--- config.mk ---
export PLATFORM = ihp-sg13g2
export DESIGN_NAME = pipe_hazard_ctrl
export DESIGN_NICKNAME = d
export VERILOG_FILES = /design/src/rtl/pipe_hazard_ctrl.sv
export SDC_FILE = /design/constraint.sdc
export NUM_CORES = 1
export LEC_CHECK = 0
export BUFFER_PORTS_ARGS = -buffer_cell sg13g2_buf_2
export CAP_MARGIN = 20
export CORE_AREA = 25 25 88 91
export DETAILED_ROUTE_END_ITERATION = 7
export DIE_AREA = 0 0 113 116
export GPL_TIMING_DRIVEN = 1
export MAX_ROUTING_LAYER = Metal4
export PLACE_DENSITY_LB_ADDON = 0.08
export SYNTH_ARGS = -nofsm -noshare
export SYNTH_HDL_FRONTEND = slang
export SYNTH_SLANG_ARGS = --single-unit
--- constraint.sdc ---
create_clock -name clk -period 2.6 [get_ports clk]
set_input_delay 0.26 -clock clk [delete_from_list [all_inputs] [get_ports clk]]
set_output_delay 0.26 -clock clk [all_outputs]
set_load 0.005 [all_outputs]
--- src/rtl/pipe_hazard_ctrl.sv ---
// Central stall/flush sequencer for the 5-stage MIPS pipeline.
// Arbitrates exceptions/eret, data-SRAM wait states, multi-cycle divides
// and load-use hazards under one fixed priority.
// Outputs are combinational from state, counter and the current inputs.
module pipe_hazard_ctrl #(
  parameter int unsigned DIV_CYCLES = 33,
  parameter int unsigned CNT_W      = 6
) (
  input  logic clk,
  input  logic resetn,
  input  logic load_use,
  input  logic div_start,
  input  logic mem_req,
  input  logic data_ok,
  input  logic mem_cp0_ex,
  input  logic mem_eret,
  output logic pc_stall,
  output logic ifid_stall,
  output logic idex_stall,
  output logic idex_bubble,
  output logic exe_stall,
  output logic exmem_hold,
  output logic wb_bubble,
  output logic int_flush,
  output logic div_done,
  output logic div_busy
);

  localparam logic [1:0] RUN  = 2'd0;
  localparam logic [1:0] DIV  = 2'd1;
  localparam logic [1:0] MEMW = 2'd2;

  localparam logic [CNT_W-1:0] DIV_LAST = CNT_W'(DIV_CYCLES - 1);

  logic [1:0]       state, state_nxt;
  logic [CNT_W-1:0] cnt, cnt_nxt;
  logic             pend_exc, pend_nxt;
  logic             exc;

  assign exc = mem_cp0_ex | mem_eret;

  // Output decode and next-state selection; everything stays low in reset.
  always_comb begin
    pc_stall    = 1'b0;
    ifid_stall  = 1'b0;
    idex_stall  = 1'b0;
    idex_bubble = 1'b0;
    exe_stall   = 1'b0;
    exmem_hold  = 1'b0;
    wb_bubble   = 1'b0;
    int_flush   = 1'b0;
    div_done    = 1'b0;
    div_busy    = 1'b0;
    state_nxt   = state;
    cnt_nxt     = cnt;
    pend_nxt    = pend_exc;
    if (resetn) begin
      case (state)
        RUN: begin
          if (exc) begin
            int_flush = 1'b1;
            cnt_nxt   = '0;
          end else if (mem_req && !data_ok) begin
            pc_stall   = 1'b1;
            ifid_stall = 1'b1;
            idex_stall = 1'b1;
            exmem_hold = 1'b1;
            wb_bubble  = 1'b1;
            state_nxt  = MEMW;
          end else if (div_start) begin
            pc_stall   = 1'b1;
            ifid_stall = 1'b1;
            idex_stall = 1'b1;
            exe_stall  = 1'b1;
            div_busy   = 1'b1;
            cnt_nxt    = DIV_LAST;
            state_nxt  = DIV;
          end else if (load_use) begin
            pc_stall    = 1'b1;
            ifid_stall  = 1'b1;
            idex_bubble = 1'b1;
          end
        end
        DIV: begin
          if (exc) begin
            // Older instruction in MEM traps: abandon the divide outright.
            int_flush = 1'b1;
            cnt_nxt   = '0;
            state_nxt = RUN;
          end else if (cnt != '0) begin
            pc_stall   = 1'b1;
            ifid_stall = 1'b1;
            idex_stall = 1'b1;
            exe_stall  = 1'b1;
            div_busy   = 1'b1;
            cnt_nxt    = cnt - CNT_W'(1);
          end else begin
            div_busy  = 1'b1;
            div_done  = 1'b1;
            state_nxt = RUN;
          end
        end
        MEMW: begin
          if (data_ok) begin
            // The bus transaction finishes first; a trap seen while waiting
            // is released as a flush in the completion cycle.
            int_flush = pend_exc | exc;
            pend_nxt  = 1'b0;
            state_nxt = RUN;
          end else begin
            pc_stall   = 1'b1;
            ifid_stall = 1'b1;
            idex_stall = 1'b1;
            exmem_hold = 1'b1;
            wb_bubble  = 1'b1;
            if (exc) pend_nxt = 1'b1;
          end
        end
        default: state_nxt = RUN;
      endcase
    end
  end

  // State, divide counter and pending-exception register.
  always_ff @(posedge clk) begin
    if (!resetn) begin
      state    <= RUN;
      cnt      <= '0;
      pend_exc <= 1'b0;
    end else begin
      state    <= state_nxt;
      cnt      <= cnt_nxt;
      pend_exc <= pend_nxt;
    end
  end

endmodule

--- ihp-sg13g2_excerpts/config.mk ---
# Some lines of ihp-sg13g2/config.mk
# A value set with ?= is a default, which the design's own settings replace.
export DONT_USE_CELLS += \
sg13g2_lgcp_1 \
sg13g2_sighold \
sg13g2_slgcp_1 \
sg13g2_dfrbp_2
export CORE_MARGIN ?= 17.5
export PLACE_DENSITY ?= 0.65
export MIN_ROUTING_LAYER    ?= Metal2
export MAX_ROUTING_LAYER    ?= Metal5
--- ihp-sg13g2_excerpts/tech.lef ---
# Some lines of ihp-sg13g2/lef/sg13g2_tech.lef
LAYER Metal2
  TYPE ROUTING ;
  DIRECTION VERTICAL ;
  PITCH 0.48 ;
  WIDTH 0.20 ;
END Metal2
LAYER Metal3
  TYPE ROUTING ;
  DIRECTION HORIZONTAL ;
  PITCH 0.42 ;
  WIDTH 0.20 ;
END Metal3
LAYER Metal4
  TYPE ROUTING ;
  DIRECTION VERTICAL ;
  PITCH 0.48 ;
  WIDTH 0.20 ;
END Metal4
LAYER Metal5
  TYPE ROUTING ;
  DIRECTION HORIZONTAL ;
  PITCH 0.42 ;
  WIDTH 0.20 ;
END Metal5
# Some lines of ihp-sg13g2/lef/sg13g2_stdcell.lef
SITE CoreSite
  CLASS CORE ;
  SIZE 0.48 BY 3.78 ;
END CoreSite
--- ihp-sg13g2_excerpts/setRC.tcl ---
# Some lines of ihp-sg13g2/setRC.tcl
# Resistance in kohm and capacitance in pF, per um of wire. Final timing uses extracted values instead.
set_layer_rc -layer Metal2 -resistance 2.53519E-03 -capacitance 1.69121E-04
set_layer_rc -layer Metal3 -resistance 1.54329E-03 -capacitance 1.82832E-04
set_layer_rc -layer Metal4 -resistance 6.31424E-04 -capacitance 1.66454E-04
set_layer_rc -layer Metal5 -resistance 6.84051E-04 -capacitance 8.57431E-05
set_wire_rc -signal -resistance 2.07259E-03 -capacitance 1.73072E-04
set_wire_rc -clock -resistance 2.48603E-03 -capacitance 1.44812E-04
--- ihp-sg13g2_excerpts/cells.lib ---
/* Excerpt of the cell library that the flow read, with its values unchanged. Cells: for some kinds
   of gate, the type with the most instances after synthesis (run 1). It also covers part of the
   worst setup path after layout (run 1). Some of that path's arcs have their delay table, with only
   the index points near the path's slews and loads. Of an arc's conditions, only those that set its
   delay on the path are kept. Other cells, attributes and tables are omitted. */
/* ihp-sg13g2/lib/sg13g2_stdcell_typ_1p20V_25C.lib */
library (sg13g2_stdcell_typ_1p20V_25C) {
  delay_model : table_lookup;
  capacitive_load_unit (1,pf);
  leakage_power_unit : "1pW";
  time_unit : "1ns";
  voltage_unit : "1V";
  nom_temperature : 25;
  nom_voltage : 1.2;
  operating_conditions (sg13g2_stdcell_typ_1p20V_25C) {
    process : 1;
    temperature : 25;
    voltage : 1.2;
  }
  lu_table_template (TIMING_DELAY_7x7ds1) {
    variable_1 : input_net_transition;
    variable_2 : total_output_net_capacitance;
  }
  cell (sg13g2_a21oi_1) {
    area : 9.072;
    cell_leakage_power : 114.477;
    pin (Y) {
      direction : "output";
      function : "!((A1*A2)+B1)";
      max_capacitance : 0.3;
    }
    pin (A1) {
      direction : "input";
      capacitance : 0.00301392;
    }
    pin (A2) {
      direction : "input";
      capacitance : 0.00304949;
    }
    pin (B1) {
      direction : "input";
      capacitance : 0.00287829;
    }
  }
  cell (sg13g2_a22oi_1) {
    area : 10.8486;
    pin (Y) {
      direction : "output";
      function : "!((A1*A2)+(B1*B2))";
      max_capacitance : 0.3;
      timing () {
        related_pin : "A2";
        timing_sense : negative_unate;
        timing_type : combinational;
        when : "(A1 * B1)";
        cell_fall (TIMING_DELAY_7x7ds1) {
          index_1 ("0.0966, 0.174, 0.3294");
          index_2 ("0.001, 0.0234");
          values ( \
            "0.0785711, 0.180684", \
            "0.0991092, 0.213344", \
            "0.128457, 0.267354" \
          );
        }
      }
    }
    pin (A1) {
      direction : "input";
      capacitance : 0.00310361;
    }
    pin (A2) {
      direction : "input";
      capacitance : 0.00309569;
    }
    pin (B1) {
      direction : "input";
      capacitance : 0.00303787;
    }
    pin (B2) {
      direction : "input";
      capacitance : 0.00301539;
    }
  }
  cell (sg13g2_buf_1) {
    area : 7.2576;
    pin (X) {
      direction : "output";
      function : "A";
      max_capacitance : 0.3;
      timing () {
        related_pin : "A";
        timing_sense : positive_unate;
        timing_type : combinational;
        cell_fall (TIMING_DELAY_7x7ds1) {
          index_1 ("0.0186, 0.0966");
          index_2 ("0.0234, 0.039");
          values ( \
            "0.107891, 0.142774", \
            "0.142136, 0.177085" \
          );
        }
      }
    }
    pin (A) {
      direction : "input";
      capacitance : 0.00226339;
    }
  }
  cell (sg13g2_buf_2) {
    area : 9.072;
    pin (X) {
      direction : "output";
      function : "A";
      max_capacitance : 0.6;
      timing () {
        related_pin : "A";
        timing_sense : positive_unate;
        timing_type : combinational;
        cell_rise (TIMING_DELAY_7x7ds1) {
          index_1 ("0.0966, 0.174");
          index_2 ("0.001, 0.0468");
          values ( \
            "0.0935084, 0.164723", \
            "0.117733, 0.190429" \
          );
        }
      }
    }
    pin (A) {
      direction : "input";
      capacitance : 0.00261926;
    }
  }
  cell (sg13g2_dfrbpq_1) {
    area : 48.9888;
    cell_leakage_power : 510.516;
    pin (Q) {
      direction : "output";
      function : "IQ";
      max_capacitance : 0.3;
      timing () {
        related_pin : "CLK";
        timing_sense : non_unate;
        timing_type : rising_edge;
        cell_fall (TIMING_DELAY_7x7ds1) {
          index_1 ("0.0186, 0.0966, 0.174");
          index_2 ("0.001, 0.0234, 0.039");
          values ( \
            "0.154285, 0.209118, 0.243731", \
            "0.191894, 0.246853, 0.281603", \
            "0.217177, 0.272107, 0.306819" \
          );
        }
      }
    }
    pin (CLK) {
      direction : "input";
      capacitance : 0.00276968;
    }
    pin (D) {
      direction : "input";
      capacitance : 0.00141962;
    }
    pin (RESET_B) {
      direction : "input";
      capacitance : 0.00508666;
    }
    ff (IQ,IQN) {
      clear : "RESET_B'";
      clocked_on : "CLK";
      next_state : "D";
    }
  }
  cell (sg13g2_nand2_1) {
    area : 7.2576;
    cell_leakage_power : 81.2456;
    pin (Y) {
      direction : "output";
      function : "!(A*B)";
      max_capacitance : 0.3;
    }
    pin (A) {
      direction : "input";
      capacitance : 0.00288593;
    }
    pin (B) {
      direction : "input";
      capacitance : 0.00297812;
    }
  }
  cell (sg13g2_nand2b_1) {
    area : 9.072;
    pin (Y) {
      direction : "output";
      function : "!(!A_N*B)";
      max_capacitance : 0.3;
      timing () {
        related_pin : "A_N";
        timing_sense : positive_unate;
        timing_type : combinational;
        cell_fall (TIMING_DELAY_7x7ds1) {
          index_1 ("0.0966, 0.174, 0.3294");
          index_2 ("0.001, 0.0234");
          values ( \
            "0.0948581, 0.191487", \
            "0.11484, 0.211766", \
            "0.142651, 0.240671" \
          );
        }
      }
    }
    pin (A_N) {
      direction : "input";
      capacitance : 0.00224218;
    }
    pin (B) {
      direction : "input";
      capacitance : 0.00302537;
    }
  }
  cell (sg13g2_nor2_2) {
    area : 10.8864;
    pin (Y) {
      direction : "output";
      function : "!(A+B)";
      max_capacitance : 0.3;
      timing () {
        related_pin : "B";
        timing_sense : negative_unate;
        timing_type : combinational;
        cell_rise (TIMING_DELAY_7x7ds1) {
          index_1 ("0.0186, 0.0966, 0.174");
          index_2 ("0.0234, 0.039");
          values ( \
            "0.0993172, 0.144975", \
            "0.133242, 0.179925", \
            "0.161613, 0.212425" \
          );
        }
      }
    }
    pin (A) {
      direction : "input";
      capacitance : 0.00580332;
    }
    pin (B) {
      direction : "input";
      capacitance : 0.00560432;
    }
  }
  cell (sg13g2_nor3_1) {
    area : 9.072;
    cell_leakage_power : 95.0841;
    pin (Y) {
      direction : "output";
      function : "!(A+B+C)";
      max_capacitance : 0.3;
    }
    pin (A) {
      direction : "input";
      capacitance : 0.00301098;
    }
    pin (B) {
      direction : "input";
      capacitance : 0.00302226;
    }
    pin (C) {
      direction : "input";
      capacitance : 0.00289876;
    }
  }
}
* Yosys cells after proc, flatten, opt, wreduce, memory -nomap -nowiden
Cells that the tools add are included.
** Storage, ports and cells
- Bits in registers :: 9
- Latch bits :: 0
- Memory bits (writable) :: 0
- Memory bits (read-only) :: 0
- Bits of input ports :: 8
- Output and inout port bits :: 10
- Logic and storage cells :: 78
- Memories :: 0
** Operators by class
- Add/sub/neg operators :: 1
- Multipliers :: 0
- Divide/modulo/power cells :: 0
- $lt $le $gt $ge :: 0
- Eq/ne operators :: 9
- Shifts and indexed selects :: 0
- Mux-type cells :: 53
- Bitwise logic cells :: 2
- Reduce and logical (&&, ||, !) cells :: 10
** Operator list (count)
- 2-to-1 mux 1 bit :: 34
- 2-to-1 mux 6 bit :: 5
- != test 3 bit, second input constant :: 5
- 2-to-1 mux 2 bit :: 6
- one-hot mux 6 bit (2 select lines) :: 1
- one-hot mux 1 bit (2 select lines) :: 4
- AND reduction 4 bit :: 2
- one-hot mux 1 bit (3 select lines) :: 2
- one-hot mux 2 bit (3 select lines) :: 1
- nonzero test 6 bit :: 1
- subtractor 6 x 1 -> 6 bit, second input constant :: 1
- != test 2 bit, second input constant :: 2
- nonzero test 2 bit :: 2
- equality test 2 x 1 -> 1 bit, second input constant :: 1
- equality test 2 bit, second input constant :: 1
- logical NOT 2 bit :: 1
- bitwise OR 1 bit :: 2
- AND reduction 2 bit :: 1
- OR reduction 2 bit :: 1
- logical AND 1 bit :: 1
- logical NOT 1 bit :: 1

* Logic depth before layout (Yosys ltp)
Gate-level depths: netlist (run 1).
- Word-level depth :: 6
- Mapped depth :: 6
- Mapped depth without buffers :: 4

* Worst setup path after synthesis (run 1)
OpenSTA, ideal clock, no wires.
- Kind :: input to output
- From :: in resetn
- To :: out wb_bubble
- Arrival :: 0.827 ns
- Required time :: 2.340 ns
- Setup slack :: 1.513 ns
- Stages on the path :: 5
- Path buffers :: 3
- Cell sequence :: buf_2 -> inv_1 -> buf_1 -> nor4_1 -> buf_1
** Between the ends
- Longest elaborated chain between the ends :: 1
** RTL lines
- start, declared :: RTL line 10 : input logic resetn,
- 2-to-1 mux 1 bit
- end, declared :: RTL line 23 : output logic wb_bubble,
Every way passes these cells.

* Worst setup path in the final report (run 1)
- From :: reg state[1]
- To :: out ifid_stall
** Between the ends
- Longest elaborated chain between the ends :: 3
- Elaborated cells on any way between the ends :: 5
- Those cells by class :: eq/ne: 2; mux: 2; reduce/logical: 1
** RTL lines
- start, declared :: RTL line 35 : logic [1:0] state, state_nxt;
- start signal, assigned :: RTL line 131 : state <= state_nxt;
- equality test 2 bit (tied with other cells) :: RTL line 58 : case (state)
- one-hot mux 1 bit (3 select lines) (*) :: RTL line 58
- 2-to-1 mux 1 bit (*) :: RTL line 57 : if (resetn) begin
- end, declared :: RTL line 18 : output logic ifid_stall,
Mark *: on every way between the ends. The rest lies on a longest branch, timed or not.

* Use of the excerpt's cells after synthesis (run 1)
** Instances and area
- a21oi_1 :: count 12, area of all instances 108.9 µm²
- dfrbpq_1 :: count 9, area of all instances 440.9 µm²
- nand2_1 :: count 8, area of all instances 58.1 µm²
- nor3_1 :: count 7, area of all instances 63.5 µm²
- nand2b_1 :: count 3, area of all instances 27.2 µm²
- buf_1 :: count 3, area of all instances 21.8 µm²
- buf_2 :: count 2, area of all instances 18.1 µm²
- nor2_2 :: count 1, area of all instances 10.9 µm²
- a22oi_1 :: count 1, area of all instances 10.8 µm²
- types not in the excerpt (17) :: count 44, area of all instances 471.7 µm²
- total :: count 90, area of all instances 1231.9 µm²

* Slew, load and delay along the final worst setup path (run 1)
Loads are pin plus wire capacitance. Wire resistance can move a delay away from a plain table lookup.
** Start of the path
- Kind :: register to output
- Clock arrival at the launching flip-flop :: 0.1559 ns
** Arcs
- dfrbpq_1 :: pins CLK->Q, edge in and out rise->fall, wire delay to the input 0.0000 ns, input slew 0.0531 ns, fanout 5, load 0.0202 pF, cell delay 0.2177 ns, output arrival 0.3736 ns
- buf_1 :: pins A->X, edge in and out fall->fall, wire delay to the input 0.0003 ns, input slew 0.0696 ns, fanout 8, load 0.0358 pF, cell delay 0.1578 ns, output arrival 0.5316 ns
- nand2b_1 :: pins A_N->Y, edge in and out fall->fall, wire delay to the input 0.0002 ns, input slew 0.1162 ns, fanout 5, load 0.0229 pF, cell delay 0.1945 ns, output arrival 0.7263 ns
- nor2_2 :: pins B->Y, edge in and out fall->rise, wire delay to the input 0.0001 ns, input slew 0.1431 ns, fanout 6, load 0.0272 pF, cell delay 0.1622 ns, output arrival 0.8887 ns
- a22oi_1 :: pins A2->Y, edge in and out rise->fall, wire delay to the input 0.0002 ns, input slew 0.1402 ns, fanout 2, load 0.0079 pF, cell delay 0.1236 ns, output arrival 1.0125 ns
- a21oi_1 :: pins A1->Y, edge in and out fall->rise, wire delay to the input 0.0000 ns, input slew 0.0806 ns, fanout 2, load 0.0076 pF, cell delay 0.1076 ns, output arrival 1.1201 ns
- buf_2 :: pins A->X, edge in and out rise->rise, wire delay to the input 0.0001 ns, input slew 0.0987 ns, fanout 1, load 0.0076 pF, cell delay 0.1045 ns, output arrival 1.2247 ns
** End of the path
- Arrival :: 1.2248 ns
- Required time :: 2.3400 ns
- Setup slack :: 1.1152 ns

==> impl_results.md, run 1 <==
- Starting Density: 30.72%
- Metal3 usage: 4.703%
- Top Usage Layer GRT: Metal2
- PostCTS Resize Cnt: 0
- Cell count along the critical path: 6
- VDD IR-drop max: 0.8799 mV
- Worst Path Max Fanout: 8
- Worst Max-Slew Pin Slew: 0.2396 ns
- CTS Buf Count: 3
- Max frequency: 673.5 MHz
- Power density over the cells: 188.9 nW/µm²
- ANT cells: 0
- Total GRT Usage: 4.147%
- WP data required: 2.34 ns
- Vias per inst: 5.880
- Tmin final: 1.485 ns
- TNS Setup: 0 ns
- Final Max Tran Viols: 0
- Drc violations: 0
- Reg2Reg Depth: 5
- LEAKAGE: 161.9 nW
- Sequential area share after synthesis: 35.79%
- CP Launch Type: register
- Worst Skew: 0.002201 ns
- Status: completed
- Crit path kind: reg -> out
- Delay-heaviest family, CP: simple AND/OR/NAND/NOR gates
- Synth warnings: 1
- Area contributors post-synth: dfrbpq_1 (36%), a21oi_1 (8.8%), nor3_1 (5.2%), nand2_1 (4.7%), nor4_1 (4.4%)
- CP cell instances: buf_1 > nand2b_1 > nor2_2 > a22oi_1 > a21oi_1 > buf_2
- CTS HTree Levels: 1
- Yosys top cell area share: 35.79%
- First-pass GRT wire length: 4248 µm
- # setup viols final: 0
- Worst Path Buf+Inv: 2
- Clk buf depth: 2
- Fin nets: 126
- Detailed placement HPWL: 2240 µm
- Hold Path Depth: 2
- Die Ht: 116 µm
- Top-Level Pins: 18
- Crit path DAT: 1.22 ns
- Worst Setup End Kind: primary output
- Max-cap violations: 0
- WL final: 2692 µm
- Cts hold-fix bufs: 0
- Clock insertion delay at the later pin of the skew report: 0.16 ns
- Most common cell in the netlist: a21oi_1
- Tap cells: 0
- Fin. Hold Viols: 0
- Power, Total: 0.2725 mW
- Num Clock Sinks: 9
- RSZ-0062 raised after global routing: false
- Max-fanout violation count: 0
- I/O Buffers: 17
- Die footprint: 13,110 µm²
- Routed len/inst: 23.01 µm
- RePlAce Congestion: 0.5911
- Largest stage delay on the critical path: 0.22 ns
- GR Layer Usage Metal4: 0%
- Mean Syn Cell Area: 13.69 µm²
- Setup bufs post-CTS: 0
- Share of post-route cells with drive strength above 1: 20.51%
- Leading post-synthesis cells by instance count: a21oi_1 (12), dfrbpq_1 (9), nand2_1 (8), nor3_1 (7)
- Vias: 688
- Vias in the first global route: 706
- Post-route antenna net violation count: 0
- Critical-path top delay cell: dfrbpq_1
- Main synth FF type: dfrbpq_1
- Count of different cell masters after synthesis: 26
- Antenna violations before repair: 0
- Seq cells post-synth: 9
- CORE AREA: 4010 µm²
- Num rows: 17
- Gate Count Post-Synth: 90
- Slew headroom: 90.45%
- Clock-pin slew on the worst setup and hold paths: 0.05 ns
- Post-route clock period utilization: 57.11%
- CTS root buf: buf_2
- GR Overflow Total: 0
- Hold Crit Class: in -> reg
- Largest net degree at the start of global routing: 9
- Area delta synth->final: 17.08%
- Synth Cell Area: 1232 µm²
- Die Wd: 113 µm
- Area leader, netlist: dfrbpq_1
- DR iter-0 viols: 51
- GRT Metal2 Usage: 7.595%
- Drt first pass iters: 4
- CTS tree: done
==> where the power goes <==
part	total [mW]	switching (mW)	internal, mW
logic	0.0293	0.0177	0.0116
clock network	0.0544	0.0301	0.0241
registers	0.189	0.000856	0.188
total	0.272	0.0487	0.224
==> metrics by stage <==
| stage | instance area (µm²) | hold WS (ns) | util (%) | instances | worst slack (ns) |
|---|---|---|---|---|---|
| floorplan | 1290 | 0.2819 | - | 98 | 1.513 |
| CTS | 1442 | 0.2648 | 35.97 | 117 | 1.109 |
| detailed placement | 1410 | 0.3048 | 35.16 | 113 | 1.301 |
| finish | 1442 | 0.2701 | 35.97 | 117 | 1.115 |
| global route | 1442 | 0.2647 | 35.97 | 117 | 0.9810 |
| global placement | 1410 | 0.3114 | 35.16 | 113 | 1.327 |
==> placed cells by master, fill, tap and decap left out, drive strengths merged <==
| master | count |
|---|---|
| nor3 | 8 |
| and4 | 2 |
| tiehi | 9 |
| nor2 | 3 |
| nand4 | 1 |
| nor2b | 2 |
| or3 | 3 |
| buf | 24 |
| a21o | 1 |
| nand2 | 8 |
| and2 | 2 |
| a21oi | 12 |
| a221oi | 3 |
| inv | 7 |
| nand3 | 2 |
| a22oi | 1 |
| nor4 | 7 |
| or2 | 4 |
| nand2b | 3 |
| dfrbpq | 9 |
| o21ai | 6 |
==> flip-flops by register name, summed over array words and instances (netlist names) <==
name	cells
cnt	6
pend_exc	1
state	2
==> path summary, 6_finish.rpt <==
kind         slack, ns  startpoint          to
min               0.27     data_ok    state[1]
max reg2reg       1.53    state[1]      cnt[5]
max               1.12    state[1]  ifid_stall
min reg2reg       0.31    pend_exc    pend_exc
==> layout make-up <==
type | instances | area, µm²
Multi-Input combinational cell | 68 | 687.7
Clock buffer | 3 | 27.22
Tie cell | 9 | 65.32
Inverter | 6 | 32.66
Clock inverter | 1 | 5.443
Timing Repair Buffer | 21 | 183.3
Sequential cell | 9 | 440.9
Fill cell | 282 | 2567
==> kinds of logic (layout without fill, tap and decap cells) <==
group                  count (synthesis)  after routing  synth area share [%]
other                                  1              9                0.5891
flip-flops                             9              9                 35.79
buffers and inverters                 12             31                 7.806
AND/OR/NAND/NOR                       45             45                 37.11
AO/OA/AOI/OAI                         23             23                 18.70
==> metal layers <==
layer | wire, µm | part of all wire [%] | vias up
Metal4 | 36 | 1.3 | 0
Metal1 | - | - | 374
Metal2 | 1502 | 56 | 308
Metal3 | 1153 | 43 | 6
Metal5 | 0 | 0 | -
(Power assumes the default switching activity.)
==> inputs of run 2 (changes only) <==
- clock period: 2.6 -> 1.35 ns (I/O delays scaled with it)
==> run 2 against run 1 <==
  * Wire length is 1.5% higher
  * Cell count up 2.6%
  * Power rose by 94%
  * Via count grew 2.2%
  * Clock skew increased by 0.0032 ns
  * Critical endpoint unchanged
  * Largest power group unchanged
  * Critical path type unchanged
  * Hold slack worse by 0.14 ns
  * Clock-buffer cell count unchanged
  * Combinational power up 96%
==> impl_results.md, run 2 (synthesis results as in run 1) <==
- Drt first pass iters: 4 (unchanged)
- GR Overflow Total: 0 (unchanged)
- Crit path kind: reg -> out
- RR Startpoint: state[0]
- CP cell instances: nor3_1 > nand2_1 > a22oi_1 > a21oi_1 > buf_2
- CTS HTree Levels: 1 (unchanged)
- Metal4 WL: 77 µm (+110%)
- Reg2Reg Depth: 5 (unchanged)
- Metal2 Routed Length: 1546 µm (+2.9%)
- Largest stage delay on the critical path: 0.22 ns (about the same)
- Place WS: 0.2782 ns (-1.023 ns)
- Clk buf depth: 2 (unchanged)
- CP Launch Type: register
- Share of post-route cells with drive strength above 1: 20.00% (-0.51 points)
- Metal3 Wirelength: 1107 µm (-4.0%)
- Area delta synth->final: 18.85%
- Most frequent cells in the layout: buf_2 (20), a21oi_1 (12), dfrbpq_1 (9), tiehi (9), nand2_1 (8)
- Num Clock Sinks: 9 (unchanged)
- Total GRT Usage: 4.212% (+0.065 points)
- Worst Setup End Kind: primary output
- Die Ht: 116 µm (unchanged)
- RR Endpoint: cnt[1]
- Clock insertion delay at the later pin of the skew report: 0.16 ns (about the same)
- Num rows: 17 (unchanged)
- # setup viols final: 0 (unchanged)
- Final instance area: 1464 µm² (+1.5%)
- Worst Path Max Fanout: 6 (-2)
- Fin nets: 129 (+2.4%)
- TNS Setup: 0 ns (unchanged)
- Final worst setup slack: 0.1307 ns (-0.9845 ns)
- Die Wd: 113 µm (unchanged)
- Detailed placement HPWL: 2217 µm (-1.0%)
- Crit path DAT: 1.08 ns (-0.14 ns)
- Most flop-heavy register: cnt
- Vias: 703 (+2.2%)
- Max-fanout violation count: 0 (unchanged)
- RePlAce Congestion: 0.5895 (-0.27%)
- Critical-path top delay cell: dfrbpq_1
- Max frequency: 820.2 MHz
- CTS Buf Count: 3 (unchanged)
- Worst Skew: 0.005446 ns (+0.003245 ns)
- Worst Max-Slew Pin Slew: 0.2389 ns (-0.0006299 ns)
- Clock-pin slew on the worst setup and hold paths: 0.06 ns (about the same)
- Drc violations: 0 (unchanged)
- Worst Hold End: cnt[5]
- WP data required: 1.22 ns (-1.12 ns)
- Largest regs: cnt x6, state x2, pend_exc x1
- Min-delay src: resetn
- CTS root buf: buf_2
- I/O Buffers: 17 (unchanged)
- Final Core Density: 36.52% (+0.54 points)
- Top-Level Pins: 18 (unchanged)
- PostCTS Resize Cnt: 0 (unchanged)
- Tmin final: 1.219 ns
- CORE AREA: 4010 µm² (unchanged)
- Final Max Tran Viols: 0 (unchanged)
- CTS tree: done
- Power, Total: 0.5298 mW (+94%)
- WL final: 2732 µm (+1.5%)
- Slew headroom: 90.47% (about the same)
- Post-route antenna net violation count: 0 (unchanged)
- ANT cells: 0 (unchanged)
- RSZ-0062 raised after global routing: false
- Vias per inst: 5.858 (-0.37%)
- Routed len/inst: 22.77 µm (-1.1%)
- First-pass GRT wire length: 4348 µm (+2.4%)
- VDD IR-drop max: 3.805 mV (+330%)
- Die footprint: 13,110 µm² (unchanged)
- Max FFs per register: 6 (unchanged)
- Fin. Hold Viols: 0 (unchanged)
- Hold Crit Class: in -> reg
- Starting Density: 30.72% (unchanged)
- Power density over the cells: 361.8 nW/µm² (+92%)
- Commonest non-fill, non-tap cell in the layout: buf_2
- Vias in the first global route: 697 (-1.3%)
- Delay-heaviest family, CP: simple AND/OR/NAND/NOR gates
- Fill count: 283 (+0.35%)
- R2R Setup Slk: 0.35 ns (-1.18 ns)
- Largest net degree at the start of global routing: 9 (unchanged)
- Worst Path Buf+Inv: 1 (-1)
- LEAKAGE: 161.0 nW (-0.54%)
- Tap cells: 0 (unchanged)
- DR top layer: Metal4
- Antenna violations before repair: 0 (unchanged)
- Cell Area, Placed: 1410 µm² (unchanged)
- DR iter-0 viols: 53 (+3.9%)
- Post-route clock period utilization: 90.32%
- Hold Path Depth: 2 (unchanged)
- Max-cap violations: 0 (unchanged)
- Cts hold-fix bufs: 0 (unchanged)
- Status: completed
-- run 2: changes by cell type in the layout (fill, tap and decap cells not counted), sizes merged --
cell	delta
buf	+3
-- run 2: cell type report --
cell class	instances	area [µm²]	area share [%]
Multi-Input combinational cell	68	687.7	46.96
Sequential cell	9	440.9	30.11
Timing Repair Buffer	24	205.0	14.00
Tie cell	9	65.32	4.461
Inverter	6	32.66	2.230
Clock buffer	3	27.22	1.859
Clock inverter	1	5.443	0.3717
-- run 2: what timing repair did --
action | 4_1_cts | 5_1_grt
setup buffers | 0 | 3
endpoints found under the hold margin | 0 | 0
endpoints found under the setup margin | 0 | 3
-- run 2: worst max path at each step --
stage | startpoint | endpoint | slack [ns] | cells after the start
after floorplan | state[0] | pc_stall | 0.42 | 6
after global placement | state[0] | exe_stall | 0.27 | 5
after detailed placement | state[0] | exe_stall | 0.28 | 5
after CTS | state[0] | exe_stall | 0.07 | 5
after global routing | cnt[3] | pc_stall | 0.0009 | 5
final | cnt[1] | ifid_stall | 0.13 | 5
-- run 2: routing by layer --
metal	vias up	GRT usage [%]
Metal1	380	-
Metal2	305	7.876
Metal5	-	-
Metal3	18	4.647
Metal4	0	0
-- run 2: metrics by stage --
stage	instances	hold slack [ns]
floorplan	98	0.1964
global placement	113	0.3048
detailed placement	113	0.3028
CTS	117	0.1231
global route	120	0.1134
finish	120	0.1306
-- run 2: where the power goes --
group / total, mW / switching (mW) / internal (mW)
clock: 0.109 / 0.0626 / 0.0465
combinational: 0.0575 / 0.0344 / 0.0231
sequential: 0.363 / 0.00150 / 0.362
-- run 2: worst register-to-register path: cells and delay by family, from the launching register on --
kind,cells,stage delay (ns)
simple gates,2,0.30
compound gates,2,0.24
flops,1,0.20
buf+inv,1,0.14
==> inputs of run 3 (changes only) <==
- BUFFER_PORTS_ARGS: -buffer_cell sg13g2_buf_2 -> unset
- CTS_CLUSTER_SIZE: unset -> 6
- DONT_BUFFER_PORTS: unset -> 1
==> run 3 against run 2 <==
  * Sequential power hardly changed
  * Cell count fell by 18%
  * Clock power about the same
  * Power is 3.9% lower
  * Highest routed layer unchanged
==> impl_results.md, run 3 (synthesis results as in run 1) <==
- Max frequency: 856.8 MHz (+4.5%)
- Worst Path Buf+Inv: 1 (unchanged)
- Die footprint: 13,110 µm² (unchanged)
- Routed len/inst: 26.51 µm (+16%)
- CTS tree: done
- Clock-pin slew on the worst setup and hold paths: 0.06 ns (about the same)
- First-pass GRT wire length: 4248 µm (-2.3%)
- CP Launch Type: register
- Vias in the first global route: 639 (-8.3%)
- VDD IR-drop max: 2.373 mV (-38%)
- Largest net degree at the start of global routing: 10 (+1)
- DR iter-0 viols: 59 (+11%)
- LEAKAGE: 167.6 nW (+4.1%)
- Power, Total: 0.5092 mW (-3.9%)
- # setup viols final: 0 (unchanged)
- Reg area: 440.9 µm² (unchanged)
- Max-cap violations: 0 (unchanged)
- Worst Max-Slew Pin Slew: 0.2708 ns (+0.03191 ns)
- Drt first pass iters: 4 (unchanged)
- Tap cells: 0 (unchanged)
- Worst Skew: 0.006623 ns (+0.001177 ns)
- Detailed placement HPWL: 2132 µm (-3.9%)
- Total GRT Usage: 4.136% (-0.076 points)
- Largest regs: cnt x6, state x2, pend_exc x1
- Worst Setup End Kind: primary output
- Critical-path top delay cell: dfrbpq_1
- RSZ-0062 raised after global routing: false
- Drc violations: 0 (unchanged)
- Crit path DAT: 1.03 ns (-0.05 ns)
- Num rows: 17 (unchanged)
- CTS root buf: buf_2
- Delay-heaviest family, CP: flip-flops
- WP data required: 1.22 ns (about the same)
- Post-route antenna net violation count: 0 (unchanged)
- CTS Buf Count: 3 (unchanged)
- Area delta synth->final: 3.977%
- Fin. Hold Viols: 0 (unchanged)
- Hold Slack: 0.02823 ns (-0.1024 ns)
- Share of post-route cells with drive strength above 1: 7.071% (-13 points)
- ANT cells: 0 (unchanged)
- Antenna violations before repair: 0 (unchanged)
- Commonest non-fill, non-tap cell in the layout: a21oi_1
- Final worst setup slack: 0.1829 ns (+0.05215 ns)
- Max FFs per register: 6 (unchanged)
- Vias per inst: 6.374 (+8.8%)
- Area of the multi-input gates: 687.7 µm² (unchanged)
- WL final: 2624 µm (-4.0%)
- CP cell instances: buf_1 > nor2b_1 > a22oi_1 > a21oi_1
- Starting Density: 30.72% (unchanged)
- Die Wd: 113 µm (unchanged)
- RePlAce Congestion: 0.5743 (-2.6%)
- Clock insertion delay at the later pin of the skew report: 0.16 ns (about the same)
- Fill count: 295 (+4.2%)
- DP Cell Count: 95 (-16%)
- PostCTS Resize Cnt: 0 (unchanged)
- GR Overflow Total: 0 (unchanged)
- Non-Filler Instances: 99 (-18%)
- CTS HTree Levels: 1 (unchanged)
- Vias: 631 (-10%)
- Post-route clock period utilization: 86.45% (-3.9 points)
- Top-Level Pins: 18 (unchanged)
- Final Max Tran Viols: 0 (unchanged)
- Tmin final: 1.167 ns (-0.05215 ns)
- Max-fanout violation count: 0 (unchanged)
- Hold Crit Class: in -> reg
- Power density over the cells: 397.5 nW/µm² (+9.9%)
- Num Clock Sinks: 9 (unchanged)
- I/O Buffers: 0 (-17)
- Die Ht: 116 µm (unchanged)
- Worst Path Max Fanout: 7 (+1)
- Clk buf depth: 2 (unchanged)
- CORE AREA: 4010 µm² (unchanged)
- Setup bufs post-CTS: 0 (unchanged)
- Place WS: 0.3556 ns (+0.07736 ns)
- Slew headroom: 89.20% (-1.3 points)
- TNS Setup: 0 ns (unchanged)
- Most flop-heavy register: cnt
- Cts hold-fix bufs: 0 (unchanged)
- Status: completed
- Crit path kind: reg -> out
- Fin nets: 108 (-16%)
- Most frequent cells in the layout: a21oi_1 (12), dfrbpq_1 (9), tiehi (9)
- Largest stage delay on the critical path: 0.25 ns (+0.03 ns)
run 3: changes by cell type in the layout (fill, tap and decap cells not counted), sizes merged:
| cell | delta |
|---|---|
| buf | -21 |
run 3: area by class of cell:
| type | count | share of cell area [%] |
|---|---|---|
| clock inverters | 1 | 0.4249 |
| clock buffers | 3 | 2.125 |
| repair buffers | 3 | 1.700 |
| inverters | 6 | 2.550 |
| flip-flops and latches | 9 | 34.42 |
| multi-input cells | 68 | 53.68 |
| tie cells | 9 | 5.099 |
run 3: worst register-to-register path, stage delays in order (launching register included):
cell and delay [ns]:
dfrbpq_1 0.25, buf_1 0.18, nor2b_1 0.19, nand2_1 0.08
a221oi_1 0.13
run 3: per-layer routing:
metal | share of wire [%] | wire length, µm | track usage (%)
Metal2 | 58 | 1511 | 7.771
Metal3 | 41 | 1071 | 4.535
Metal4 | 1.6 | 42 | 0
Metal5 | 0 | 0 | -
run 3: stage by stage:
stage          utilization (%)  instance area [µm²]
2_1_floorplan                -                 1290
3_5_place_dp             31.13                 1248
4_1_cts                  31.95                 1281
5_1_grt                  31.95                 1281
3_3_place_gp             31.13                 1248
6_report                 31.95                 1281
run 3: final timing paths:
check	from	to	slack, ns	depth (start not counted)
max reg2reg	state[1]	pend_exc	0.39	4
min reg2reg	pend_exc	pend_exc	0.32	2
max	state[1]	ifid_stall	0.18	4
min	data_ok	state[1]	0.03	1
run 3: power by group:
group / switching [mW] / internal, mW
logic: 0.0248 / 0.0126
clock network: 0.0615 / 0.0465
registers: 0.00194 / 0.362
